$ cat src/rtl/scmp_sio.sv
// SC/MP serial I/O engine: owns the extension register E and the SIN/SOUT pins.
// Performs single SIO shifts on request and paced, LSB-first 8-bit transfers.
module scmp_sio #(
    parameter int CLKDIV      = 16,
    parameter int SYNC_STAGES = 2
) (
    input  logic       clk,
    input  logic       rst,
    input  logic       e_we,
    input  logic [7:0] e_d,
    output logic [7:0] e_q,
    input  logic       sio_stb,
    input  logic       xfer_start,
    output logic       busy,
    output logic       done,
    input  logic       sin,
    output logic       sout
);

    localparam int DIV_W = (CLKDIV > 1) ? $clog2(CLKDIV) : 1;
    localparam logic [DIV_W-1:0] DIV_MAX = DIV_W'(CLKDIV - 1);
    localparam logic [DIV_W-1:0] DIV_ONE = DIV_W'(1);

    typedef enum logic [1:0] {
        ST_IDLE  = 2'd0,
        ST_SHIFT = 2'd1,
        ST_DONE  = 2'd2
    } state_t;

    state_t                 state_r;
    state_t                 state_nxt_s;
    logic [SYNC_STAGES-1:0] sync_r;
    logic                   sin_s;
    logic [7:0]             e_r;
    logic                   sout_r;
    logic                   busy_r;
    logic                   done_r;
    logic [2:0]             bit_cnt_r;
    logic [DIV_W-1:0]       div_r;
    logic                   tick_s;
    logic                   last_bit_s;
    logic                   load_s;
    logic                   start_s;
    logic                   shift_s;

    assign sin_s      = sync_r[SYNC_STAGES-1];
    assign tick_s     = (state_r == ST_SHIFT) && (div_r == DIV_MAX);
    assign last_bit_s = tick_s && (bit_cnt_r == 3'd7);

    // Metastability guard: shift the raw pin through the synchronizer chain.
    always_ff @(posedge clk) begin
        if (rst) begin
            sync_r <= '0;
        end else begin
            sync_r <= {sync_r[SYNC_STAGES-2:0], sin};
        end
    end

    // State register.
    always_ff @(posedge clk) begin
        if (rst) begin
            state_r <= ST_IDLE;
        end else begin
            state_r <= state_nxt_s;
        end
    end

    // Next-state logic; write requests beat a transfer start in IDLE.
    always_comb begin
        state_nxt_s = state_r;
        case (state_r)
            ST_IDLE: begin
                if (!e_we && xfer_start) begin
                    state_nxt_s = ST_SHIFT;
                end else begin
                    state_nxt_s = ST_IDLE;
                end
            end
            ST_SHIFT: begin
                if (last_bit_s) begin
                    state_nxt_s = ST_DONE;
                end else begin
                    state_nxt_s = ST_SHIFT;
                end
            end
            ST_DONE: state_nxt_s = ST_IDLE;
            default: state_nxt_s = ST_IDLE;
        endcase
    end

    // Datapath controls; requests outside IDLE are dropped.
    always_comb begin
        load_s  = 1'b0;
        start_s = 1'b0;
        shift_s = 1'b0;
        case (state_r)
            ST_IDLE: begin
                load_s  = e_we;
                start_s = !e_we && xfer_start;
                shift_s = !e_we && !xfer_start && sio_stb;
            end
            ST_SHIFT: shift_s = tick_s;
            ST_DONE:  shift_s = 1'b0;
            default:  shift_s = 1'b0;
        endcase
    end

    // E register and SOUT pin: load, or shift in sin_s while the old E[0] goes out.
    always_ff @(posedge clk) begin
        if (rst) begin
            e_r    <= 8'h00;
            sout_r <= 1'b0;
        end else if (load_s) begin
            e_r <= e_d;
        end else if (shift_s) begin
            e_r    <= {sin_s, e_r[7:1]};
            sout_r <= e_r[0];
        end else begin
            e_r    <= e_r;
            sout_r <= sout_r;
        end
    end

    // Bit pacing: divider runs 0..CLKDIV-1, bit counter advances on each wrap.
    always_ff @(posedge clk) begin
        if (rst || start_s) begin
            div_r     <= '0;
            bit_cnt_r <= 3'd0;
        end else if (state_r == ST_SHIFT) begin
            if (tick_s) begin
                div_r     <= '0;
                bit_cnt_r <= bit_cnt_r + 3'd1;
            end else begin
                div_r <= div_r + DIV_ONE;
            end
        end else begin
            div_r     <= div_r;
            bit_cnt_r <= bit_cnt_r;
        end
    end

    // Status flags registered from the next state so they align with the state.
    always_ff @(posedge clk) begin
        if (rst) begin
            busy_r <= 1'b0;
            done_r <= 1'b0;
        end else begin
            busy_r <= (state_nxt_s == ST_SHIFT);
            done_r <= (state_nxt_s == ST_DONE);
        end
    end

    assign e_q  = e_r;
    assign sout = sout_r;
    assign busy = busy_r;
    assign done = done_r;

endmodule

$ cat config.mk
export PLATFORM = asap7
export DESIGN_NAME = scmp_sio
export DESIGN_NICKNAME = d
export VERILOG_FILES = /design/src/rtl/scmp_sio.sv
export SDC_FILE = /design/constraint.sdc
export NUM_CORES = 1
export LEC_CHECK = 0
export CAP_MARGIN = 20
export CELL_PAD_IN_SITES_DETAIL_PLACEMENT = 1
export CELL_PAD_IN_SITES_GLOBAL_PLACEMENT = 1
export CORE_ASPECT_RATIO = 0.7
export CORE_UTILIZATION = 30
export CORNER = TC
export CTS_BUF_LIST = BUFx16f_ASAP7_75t_R
export CTS_CLUSTER_SIZE = 40
export DETAILED_ROUTE_END_ITERATION = 7
export DONT_BUFFER_PORTS = 1
export PLACE_DENSITY_LB_ADDON = 0.1
export REMOVE_ABC_BUFFERS = 1
export SYNTH_ARGS = -nofsm -noshare
export SYNTH_HDL_FRONTEND = slang
export SYNTH_SLANG_ARGS = --single-unit
$ cat constraint.sdc
# times in ps, capacitances in fF
create_clock -name clk -period 303 [get_ports clk]
set_input_delay 75.75 -clock clk [delete_from_list [all_inputs] [get_ports clk]]
set_output_delay 75.75 -clock clk [all_outputs]
set_load 2 [all_outputs]
; ---- After elaboration in Yosys (flattened, before gate mapping)
; Index checks and enable logic that the tools add are counted.
[totals]
ff_bits = 22
latch_bits = 0
ram_bits = 0
romBits = 0
input_bits = 14
out_inout_bits = 11
elab_cells = 37
memories = 0
[op_classes]
n_addsub = 2
n_mul = 0
div = 0
order_cmp = 0
eq_ne = 5
n_shift = 0
mux = 9
bitwise = 1
reduce_logical = 12
[ops]
columns = operator, count
row1 = $mux 8, 2
row2 = $logic_and 1x1->1, 5
row3 = $add 4x1->4 const B, 1
row4 = $eq 2x1->1 const B, 2
row5 = $eq 4x4->1 const B, 1
row6 = $mux 4, 1
row7 = $pmux 2 s2, 1
row8 = $reduce_and 2->1, 2
row9 = $add 3x1->3 const B, 1
row10 = $eq 3x3->1 const B, 1
row11 = $mux 1, 3
row12 = $eq 2x2->1 const B, 1
row13 = $logic_not 1->1, 2
row14 = $logic_not 2->1, 1
row15 = $mux 2, 1
row16 = $pmux 1 s2, 1
row17 = $reduce_bool 2->1, 1
row18 = $logic_or 1x1->1, 1
row19 = $not 1->1, 1

; ---- Longest topological paths before layout
; Gate-level depths: netlist (run 1).
[depth]
depth_word = 6
depth_mapped = 6
depth_no_buf = 4

; ---- Worst setup path before layout (run 1)
; Ideal clock, no wire load.
[synth_path]
path_type = flip-flop to flip-flop
start = register div_r[2]
end = register bit_cnt_r[2]
setup_time_ps = 20.2
t_arrival_ps = 214.5
required_time_ps = 282.8
slack_ps = 68.3
stages_incl_launch_ff = 6
n_path_buf = 1
period_less_slack_ps = 234.7
path_cell_list = DFFHQNx1 > OR2x2 > OR5x1 > BUFx6f > OAI21x1 > AND3x2
[synth_between]
elab_chain_len = 3
[synth_lines]
columns = element, line_no
row1 = "start, declared", 39  ; logic [DIV_W-1:0] div_r;
row2 = "start signal, assigned", 134  ; div_r <= div_r + DIV_ONE;
row3 = "start signal, assigned", 137  ; div_r <= div_r;
row4 = $eq 4x4->1, 47  ; assign tick_s = (state_r == ST_SHIFT) && (div_r == DIV_MAX);
row5 = $logic_and 1x1->1, 47
row6 = $reduce_and 2->1 (no source line), -
row7 = "end signal, assigned", 132  ; bit_cnt_r <= bit_cnt_r + 3'd1;
row8 = "end signal, assigned", 138  ; bit_cnt_r <= bit_cnt_r;
row9 = "end, declared", 38  ; logic [2:0] bit_cnt_r;
; No other way between the ends.
; A chain may end at the register's enable or synchronous reset.

; ---- Worst setup path in the final report (run 1)
[layout_path]
start = register div_r[3]
end = register bit_cnt_r[1]
; The elaborated chain is that of the path after synthesis.

==> results of run 1 <==
==> state kept, by name, summed over array words and instances, names as in the netlist <==
register / cells
sync_r: 2
busy: 1
state_r: 1
e_q: 8
sout: 1
bit_cnt_r: 3
div_r: 4
==> per-layer routing <==
layer | part of all wire, % | up-vias | track usage, %
M7 | 0 | - | 0
M6 | 0 | 0 | 0
M3 | 40 | 49 | 8.00
M1 | - | 383 | -
M2 | 44 | 493 | 10.3
M4 | 10 | 14 | 3.09
M5 | 4.8 | 0 | 1.16
==> logic make-up (layout without fill, tap and decap cells) <==
family,Yosys count,after routing,synth area share [%]
flip-flops,20,20,40.2
buffers and inverters,20,22,8.85
AND/OR/NAND/NOR,43,43,27.2
AO/OA/AOI/OAI,23,23,21.5
XOR/XNOR,2,2,2.21
==> worst paths after layout <==
kind	start	to	slack, ps	cells past startpoint
setup / recovery	div_r[3]	bit_cnt_r[1]	57	5
hold / removal	rst	sync_r[1]	32	1
setup reg to reg	div_r[3]	bit_cnt_r[1]	57	5
hold reg to reg	sync_r[0]	sync_r[1]	49	1
==> layout by cell type (no fill, tap or decap) <==
cell type   n
AND2x2      3
AND3x1     11
AND3x2      1
AND4x1      4
AND5x1      1
AO21x1      9
AO31x2      6
AO32x1      2
BUFx16f     3
BUFx3       3
DFFHQNx1   20
INVx1      13
INVx2       1
INVx3       1
INVx4       1
NAND2x1     1
NOR2x1      6
OA211x2     1
OAI21x1     5
OR2x2       2
OR3x1      11
OR4x1       1
OR5x1       2
XNOR2x2     1
XOR2x2      1
==> cell type report <==
cell class                      instances  area share, %
Clock buffer                            3           5.85
Tap cell                               42           7.45
Timing Repair Buffer                    3           1.60
Multi-Input combinational cell         68           44.9
Clock inverter                          1          0.355
Sequential cell                        20           35.5
Inverter                               15           4.43
==> metrics by stage <==
| step | cell area (sq um) | util (%) | worst slack, ps |
|---|---|---|---|
| 4_1_cts | 16.4 | 35.1 | 56.0 |
| 5_1_grt | 16.4 | 35.1 | 46.9 |
| 2_1_floorplan | 13.9 | - | 54.7 |
| 6_report | 16.4 | 35.1 | 56.9 |
| 3_3_place_gp | 15.4 | 32.9 | 53.0 |
| 3_5_place_dp | 15.4 | 32.9 | 50.1 |
==> power by group through the flow <==
stage / Combinational, W / Sequential (W) / Clock, W
global placement: 0.0000212 / 0.0000878 / 0
detailed placement: 0.0000212 / 0.0000877 / 0
CTS: 0.0000212 / 0.0000859 / 0.000104
floorplan: 0.0000188 / 0.0000875 / 0
global route: 0.0000221 / 0.0000860 / 0.000105
finish: 0.0000209 / 0.0000859 / 0.000101
==> synthesized netlist by cell type (2+ instances only) <==
cell type  number  area [sq um]
AND2x2          3         0.262
AND3x1         11         0.962
AND4x1          4         0.408
AO21x1          9         0.787
AO31x2          6          1.40
AO32x1          2         0.233
BUFx3           3         0.262
BUFx6f          2         0.292
DFFHQNx1       20          5.83
INVx1          13         0.569
NOR2x1          6         0.525
OAI21x1         5         0.583
OR2x2           2         0.175
OR3x1          11         0.962
OR5x1           2         0.233
==> results.ini, run 1 <==
[critical_path]
cp_top_family = simple AND/OR/NAND/NOR gates
timing_worst_setup_path_type = reg -> reg
cp.arrival_ps = 271
critPathCaptureType = flop
max_stage_delay_ps = 67
cp.required_ps = 328
cp_cell_sequence = OR2x2 -> OR5x1 -> BUFx3 -> OAI21x1 -> OA211x2
worst_setup_path_start_kind = flop
crit_buf_inv = 1
cp_max_fo = 7
critPathSlowestCell = OR5x1

[power_and_ir_drop]
power_frac_clock_pct = 48.5
intPower_w = 0.000162
seqPwrFrac_pct = 41.4
vdd.ir_drop.worst_v = 0.00468
total_power_w = 0.000207
power.density_nw_per_um2 = 12600
p_leak_nw = 14.5
swShare_pct = 21.8
combPwrFrac_pct = 10.1
switching_power_w = 0.0000453

[detailed_routing]
wl_m2_um = 128
vias = 939
totalWireLength_um = 289
ant_nets = 0
first_iter_violations = 20
vias_per_cell = 6.18
drt-pass1-iter-count = 2
wl_m4_um = 30
wire_per_inst_um = 1.90
m3_length_um = 115
route.detailed.drc = 0

[placed_design]
gp_congestion = 0.475
dp_cells = 148
dp_hpwl_um = 222
io_buffers = 0

[grt]
grt_pass1_wl_um = 459
grt_pass1_vias = 934
grt-ovfl-total = 0
grt_usage_pct = 4.59
grt_max_degree = 12

[finish]
seq_area_sq_um = 5.83
antenna_cells = 0
drive_gt1_share_pct = 21.8
nets = 125
nFillCells = 258
stdcell_count = 152
syn_to_final_growth_pct = 13.5
multiInputGateArea_sq_um = 7.38

[timing]
slew_headroom_pct = 72.0
hold_slack_ps = 32.4
tightest_slew_ps = 89.5
drv_slew = 0
final_hold_viol_count = 0
grt_setup_unrepaired = no
fin_setup_tns_ps = 0
setup_violations = 0
fin_crit_sh_pct = 81.2
timing.fmax_mhz = 4060
fin_crit_ps = 246
finalClockSkew_ps = 2.25

[yosys]
yosysWarnings = 1
syn_inst = 108
post_synth.cell_area_avg_sq_um = 0.134
async_reset_ff_share_pct = 0
synth-seq-cells = 20
synth_area_sq_um = 14.5
ys.flop_type = DFFHQNx1
synthDistinctLibCells = 24
synth_seq_area_share_pct = 40.2

[floorplanning]
die_h_um = 7.82
core_sq_um = 46.8
row_count = 21
initial_core_util_pct = 30.9
die_area_sq_um = 80.5
die_x_um = 10.3
io_pins = 25

[outcome]
status = finished, final reports clean

[cts]
clock_latency_ps = 37
cts_resized = 0
postCtsHoldBufs = 0
post-cts-setup-buffers = 0
path_clk_slew_ps = 11
cts-htree-levels = 1
cts.path.max_buffers = 2
cts_root_buf = BUFx16f
cts_tree = done
cts_made_buffers = 3
cts_sinks = 20

[flow_run]
max_cap_viol_count = 0

[min_path]
hold_path_class = in -> reg

Power figures use the tool's default switching activity.
==> run 2: changes to the inputs <==
Settings changed: ABC_AREA from default to 1.
Clock period 303 ps to 220 ps, I/O delays scaled along.
==> run 2 against run 1 <==
Net effect:
- area after synthesis is 18% higher
- via count increased by 9.6%
- count of clock-buffer cells in the layout stayed put
- setup slack got worse by 52 ps
- critical path type is now reg -> out
- routed wire length up 5.5%
- sequential share of layout area is 7.6 points lower
- combinational power up 120%
- worst hold slack got worse by 21 ps
==> results.ini, run 2 <==
[outcome]
status = finished, final reports clean

[placed_design]
gp_congestion = 0.499
io_buffers = 0
dp_hpwl_um = 240

[finish]
syn_to_final_growth_pct = 22.6
nFillCells = 315
final_cell_mix = DFFHQNx1 (20), INVx1 (16), AOI21x1 (15), NOR2x1 (11), BUFx3 (9)
final_common_cell = DFFHQNx1
largest_register_ffs = 8
nets = 156
drive_gt1_share_pct = 37.6
antenna_cells = 0

[floorplanning]
row_count = 23
die_h_um = 8.31
die_area_sq_um = 91.5
initial_core_util_pct = 30.6
io_pins = 25
core_sq_um = 55.7
die_x_um = 11.0

[yosys]
synth.most_common_cell = DFFHQNx1
synthDistinctLibCells = 25
post_synth.cell_area_avg_sq_um = 0.135
synth_seq_area_share_pct = 34.2
syn_inst = 126
yosysTopAreaCellShare_pct = 34.2
synth_top_cell_by_area = DFFHQNx1
synth_area_leaders = DFFHQNx1 (34%), AOI21x1 (10%), NOR2x2 (6.8%)
async_reset_ff_share_pct = 0
synth_common_cells = DFFHQNx1 (20), INVx1 (17), AOI21x1 (15), NOR2x1 (11), NAND2x1 (9)
ys.flop_type = DFFHQNx1
synth_area_sq_um = 17.1
synth-seq-cells = 20
yosysWarnings = 1

[power_and_ir_drop]
intPower_w = 0.000228
p_leak_nw = 18.0
combPwrFrac_pct = 15.1
seqPwrFrac_pct = 38.9
power.density_nw_per_um2 = 14500
power_frac_clock_pct = 45.9
swShare_pct = 24.7
vdd.ir_drop.worst_v = 0.00477
switching_power_w = 0.0000751

[critical_path]
timing_worst_setup_path_type = reg -> out
worst_path_most_repeated_cell = BUFx3
critPathCaptureType = output pin
critPathSlowestCell = DFFHQNx1
cp.arrival_ps = 160
cp_max_fo = 2
cp_cell_sequence = BUFx3 -> INVx3 -> BUFx3
endpoint = busy
reg2reg_from = busy
rr_worst_depth = 8
cp-startpoint = busy
reg2reg_setup_slack_ps = 6
cp.required_ps = 165
max_stage_delay_ps = 60
r2r-end = e_q[5]
worst_setup_path_start_kind = flop

[flow_run]
max_cap_viol_count = 0

[grt]
gr-max-usage-layer = M2
grt_max_degree = 13
m4_usage_pct = 2.71
use_m3_pct = 7.72
grt_pass1_vias = 1053
grt_usage_pct = 4.63
grt_pass1_wl_um = 512
grt.m2_usage_pct = 10.5
grt-ovfl-total = 0

[timing]
grt_setup_unrepaired = yes
hold_slack_ps = 11.2
fin_setup_tns_ps = 0
tightest_slew_ps = 49.3
finalClockSkew_ps = 1.58
drv_slew = 0
setup_violations = 0
timing.fmax_mhz = 4650
final_hold_viol_count = 0
fin_crit_ps = 215
fin_crit_sh_pct = 97.7
slew_headroom_pct = 84.6

[cts]
cts_tree = done
cts_sinks = 20
cts_made_buffers = 3
cts.path.max_buffers = 2
cts_root_buf = BUFx16f
path_clk_slew_ps = 11
cts-htree-levels = 1
clock_latency_ps = 37

[detailed_routing]
totalWireLength_um = 305
first_iter_violations = 12
route.detailed.drc = 0
ant_nets = 0
drt-pass1-iter-count = 2
vias_per_cell = 5.50
wire_per_inst_um = 1.63
vias = 1029

[min_path]
hold_start = rst
hold_path_class = in -> reg

[run 2: cell types whose count changed after synthesis, sizes merged, moves of 4 or more]
| cell | before | now |
|---|---|---|
| AND3 | 12 | 4 |
| AOI21 | 0 | 15 |
| AO31 | 6 | 0 |
| AND4 | 4 | 0 |
| INV | 15 | 21 |
| NOR2 | 6 | 19 |
| OR3 | 11 | 0 |
| AO21 | 9 | 5 |
| AND2 | 3 | 10 |
| NAND3 | 0 | 8 |
| NAND2 | 1 | 13 |
[run 2: worst min path at each step]
| stage | to | depth (start not counted) |
|---|---|---|
| finish | e_q[5] | 1 |
| global route | e_q[5] | 1 |
| CTS | e_q[5] | 1 |
| detailed placement | sync_r[1] | 1 |
| global placement | sync_r[1] | 1 |
| floorplan | sync_r[1] | 1 |
[run 2: repair_timing]
| action | CTS | global route |
|---|---|---|
| cloned | 1 | 0 |
| hold buffers | 0 | 0 |
| endpoints found under the setup margin | 1 | 9 |
| pin swaps | 3 | 5 |
| setup buffers | 3 | 0 |
| endpoints found under the hold margin | 0 | 0 |
| gates resized for setup | 0 | 6 |
[run 2: cells by family after synthesis]
group,share of synthesized area (%)
AND/OR/NAND/NOR,39.1
buffers and inverters,7.52
flip-flops,34.2
AO/OA/AOI/OAI,19.2
[run 2: critical path, delay by kind of cell (launching register included)]
kind,cells,cell delay [ps]
flip-flops,1,60
buffers and inverters,3,62
[run 2: final cells by class]
| cell class | instances | area (sq um) | share of cell area [%] |
|---|---|---|---|
| timing repair buffer | 12 | 1.22 | 5.86 |
| multi-input combinational | 84 | 10.4 | 49.8 |
| clock buffer | 3 | 0.962 | 4.60 |
| tap | 46 | 1.34 | 6.42 |
| inverter | 21 | 1.08 | 5.16 |
| clock inverter | 1 | 0.0583 | 0.279 |
| sequential | 20 | 5.83 | 27.9 |
[run 2: through the flow]
stage / util, % / std cells / area [sq um] / setup WS, ps / power [W]
finish: 37.6 / 187 / 20.9 / 5.14 / 0.000304
global route: 37.6 / 187 / 20.9 / -3.95 / 0.000311
CTS: 36.7 / 187 / 20.5 / 1.92 / 0.000304
detailed placement: 34.1 / 179 / 19.0 / -5.73 / 0.000163
global placement: 34.1 / 179 / 19.0 / -3.63 / 0.000163
floorplan: - / 124 / 16.8 / -44.4 / 0.000157
[run 2: per-layer routing]
| metal | wire length [um] | up-vias |
|---|---|---|
| M3 | 128 | 44 |
| M6 | 0 | 0 |
| M1 | - | 426 |
| M2 | 136 | 542 |
| M5 | 17 | 0 |
| M7 | 0 | - |
| M4 | 23 | 17 |
[run 2: power groups by stage]
stage | registers [W] | logic [W] | clock network [W]
2_1_floorplan | 0.000121 | 0.0000361 | 0
6_report | 0.000118 | 0.0000459 | 0.000139
4_1_cts | 0.000118 | 0.0000444 | 0.000141
5_1_grt | 0.000118 | 0.0000485 | 0.000144
3_5_place_dp | 0.000121 | 0.0000427 | 0
3_3_place_gp | 0.000121 | 0.0000427 | 0
==> run 3: changes to the inputs <==
Settings changed: CELL_PAD_IN_SITES_DETAIL_PLACEMENT 1 to default, CELL_PAD_IN_SITES_GLOBAL_PLACEMENT 1 to default, PLACE_DENSITY_LB_ADDON 0.1 to default.
==> run 3 against run 2 <==
Net effect:
- via count fell by 1.2%
- critical path type is now reg -> reg
- register-to-register slack got worse by 2 ps
- die area did not move
- routed wire length fell by 7.2%
- cell area fell by 1.0%
- worst hold slack got worse by 0.38 ps
- global-route usage fell by 0.40 points
- combinational power fell by 2%
- largest cell class unchanged
==> results.ini, run 3 (synthesis gave the netlist of run 2 again) <==
[outcome]
status = finished, final reports clean

[cts]
cts_sinks = 20
clock_latency_ps = 37
cts_tree = done
cts-htree-levels = 1
path_clk_slew_ps = 11
cts_root_buf = BUFx16f
cts_made_buffers = 3
cts.path.max_buffers = 2

[placed_design]
dp_cells = 180
io_buffers = 0
dp_hpwl_um = 231
place_area_sq_um = 19.1
gp_congestion = 0.501

[timing]
final_hold_viol_count = 0
setup_violations = 0
hold_slack_ps = 10.8
slew_headroom_pct = 86.0
finalClockSkew_ps = 1.94
fin_crit_ps = 216
drv_slew = 0
fin_crit_sh_pct = 98.3
grt_setup_unrepaired = yes
tightest_slew_ps = 44.7
timing.fmax_mhz = 4620
fin_setup_tns_ps = 0

[critical_path]
cp.arrival_ps = 241
max_stage_delay_ps = 61
reg2reg_from = state_r[1]
reg2reg_setup_slack_ps = 4
r2r-end = e_q[7]
cp_cell_sequence = BUFx3 -> INVx5 -> NOR2x2 -> NAND3x2 -> NAND2x2 -> AO21x2 -> NOR2x2
cp.required_ps = 245
timing_worst_setup_path_type = reg -> reg
worst_setup_path_start_kind = flop
critPathCaptureType = flop
rr_worst_depth = 7
cp_max_fo = 3
critPathSlowestCell = DFFHQNx1
worst_path_most_repeated_cell = NOR2x2

[grt]
grt_usage_pct = 4.23
grt_pass1_wl_um = 477
grt-ovfl-total = 0
grt_pass1_vias = 1046
grt_max_degree = 13

[detailed_routing]
totalWireLength_um = 283
m3_length_um = 124
first_iter_violations = 7
wl_m2_um = 115
route.detailed.drc = 0
routed.top_layer = M5
wl_m4_um = 24
vias_per_cell = 5.44
ant_nets = 0
drt-pass1-iter-count = 3
vias = 1017
wire_per_inst_um = 1.51

[finish]
design_area_sq_um = 20.7
utilization_pct = 37.2
stdcell_count = 187
largest_register_ffs = 8
final_cell_mix = DFFHQNx1 (20), INVx1 (17), AOI21x1 (15), NOR2x1 (11)
nets = 156
syn_to_final_growth_pct = 21.3
final_common_cell = DFFHQNx1
drive_gt1_share_pct = 35.5
antenna_cells = 0

[floorplanning]
die_area_sq_um = 91.5
io_pins = 25
die_x_um = 11.0
row_count = 23
initial_core_util_pct = 30.6
core_sq_um = 55.7
die_h_um = 8.31

[min_path]
hold_end = e_q[0]
hold_start = rst
hold_path_class = in -> reg
holdPathStages = 1

[flow_run]
max_cap_viol_count = 0

[power_and_ir_drop]
power.density_nw_per_um2 = 14600
p_leak_nw = 17.9
vdd.ir_drop.worst_v = 0.00448

[run 3: stage by stage]
stage / total power, W / setup WS [ps]
after floorplan: 0.000157 / -44.4
final: 0.000301 / 3.63
after global routing: 0.000309 / -2.40
after global placement: 0.000163 / -1.67
after detailed placement: 0.000164 / -3.87
after CTS: 0.000302 / 0.549
[run 3: worst max-delay path by stage]
stage	from	endpoint	slack, ps	depth (start not counted)
after floorplan	state_r[1]	e_q[7]	-44	6
after global placement	state_r[1]	e_q[7]	-2	7
after detailed placement	state_r[1]	e_q[7]	-4	7
after CTS	state_r[1]	e_q[7]	0.5	6
after global routing	state_r[1]	e_q[2]	-2	8
final	state_r[1]	e_q[7]	4	7
[run 3: where the power goes]
group          switching (W)   total, W  internal [W]
logic              0.0000266  0.0000448     0.0000182
registers         0.00000359   0.000118      0.000115
clock network      0.0000425   0.000138     0.0000955
[run 3: cell type report]
class / count / area [sq um]
clock buffers: 3 / 0.962
inverters: 21 / 1.06
flip-flops and latches: 20 / 5.83
repair buffers: 12 / 1.28
well taps: 46 / 1.34
multi-input cells: 84 / 10.1
clock inverters: 1 / 0.0583
fillers: 272 / 35.0
[run 3: worst max-delay path, delay by kind of cell (launching register included)]
| family | cells | cell delay (ps) |
|---|---|---|
| and+or+nand+nor | 4 | 68 |
| buffers and inverters | 2 | 43 |
| AOI/OAI and AO/OA | 1 | 31 |
| DFF | 1 | 61 |
[run 3: routing by layer]
layer	track usage, %	vias up
M5	2.47	0
M7	0	-
M4	1.79	18
M2	8.74	533
M1	-	427
M3	7.83	39
M6	0	0
[run 3: timing repair]
action,in CTS,in global routing
setup buffers,0,2
cloned,1,0
pin swaps,1,8
endpoints found under the setup margin,1,8
hold buffers,0,0
resized for setup,0,3
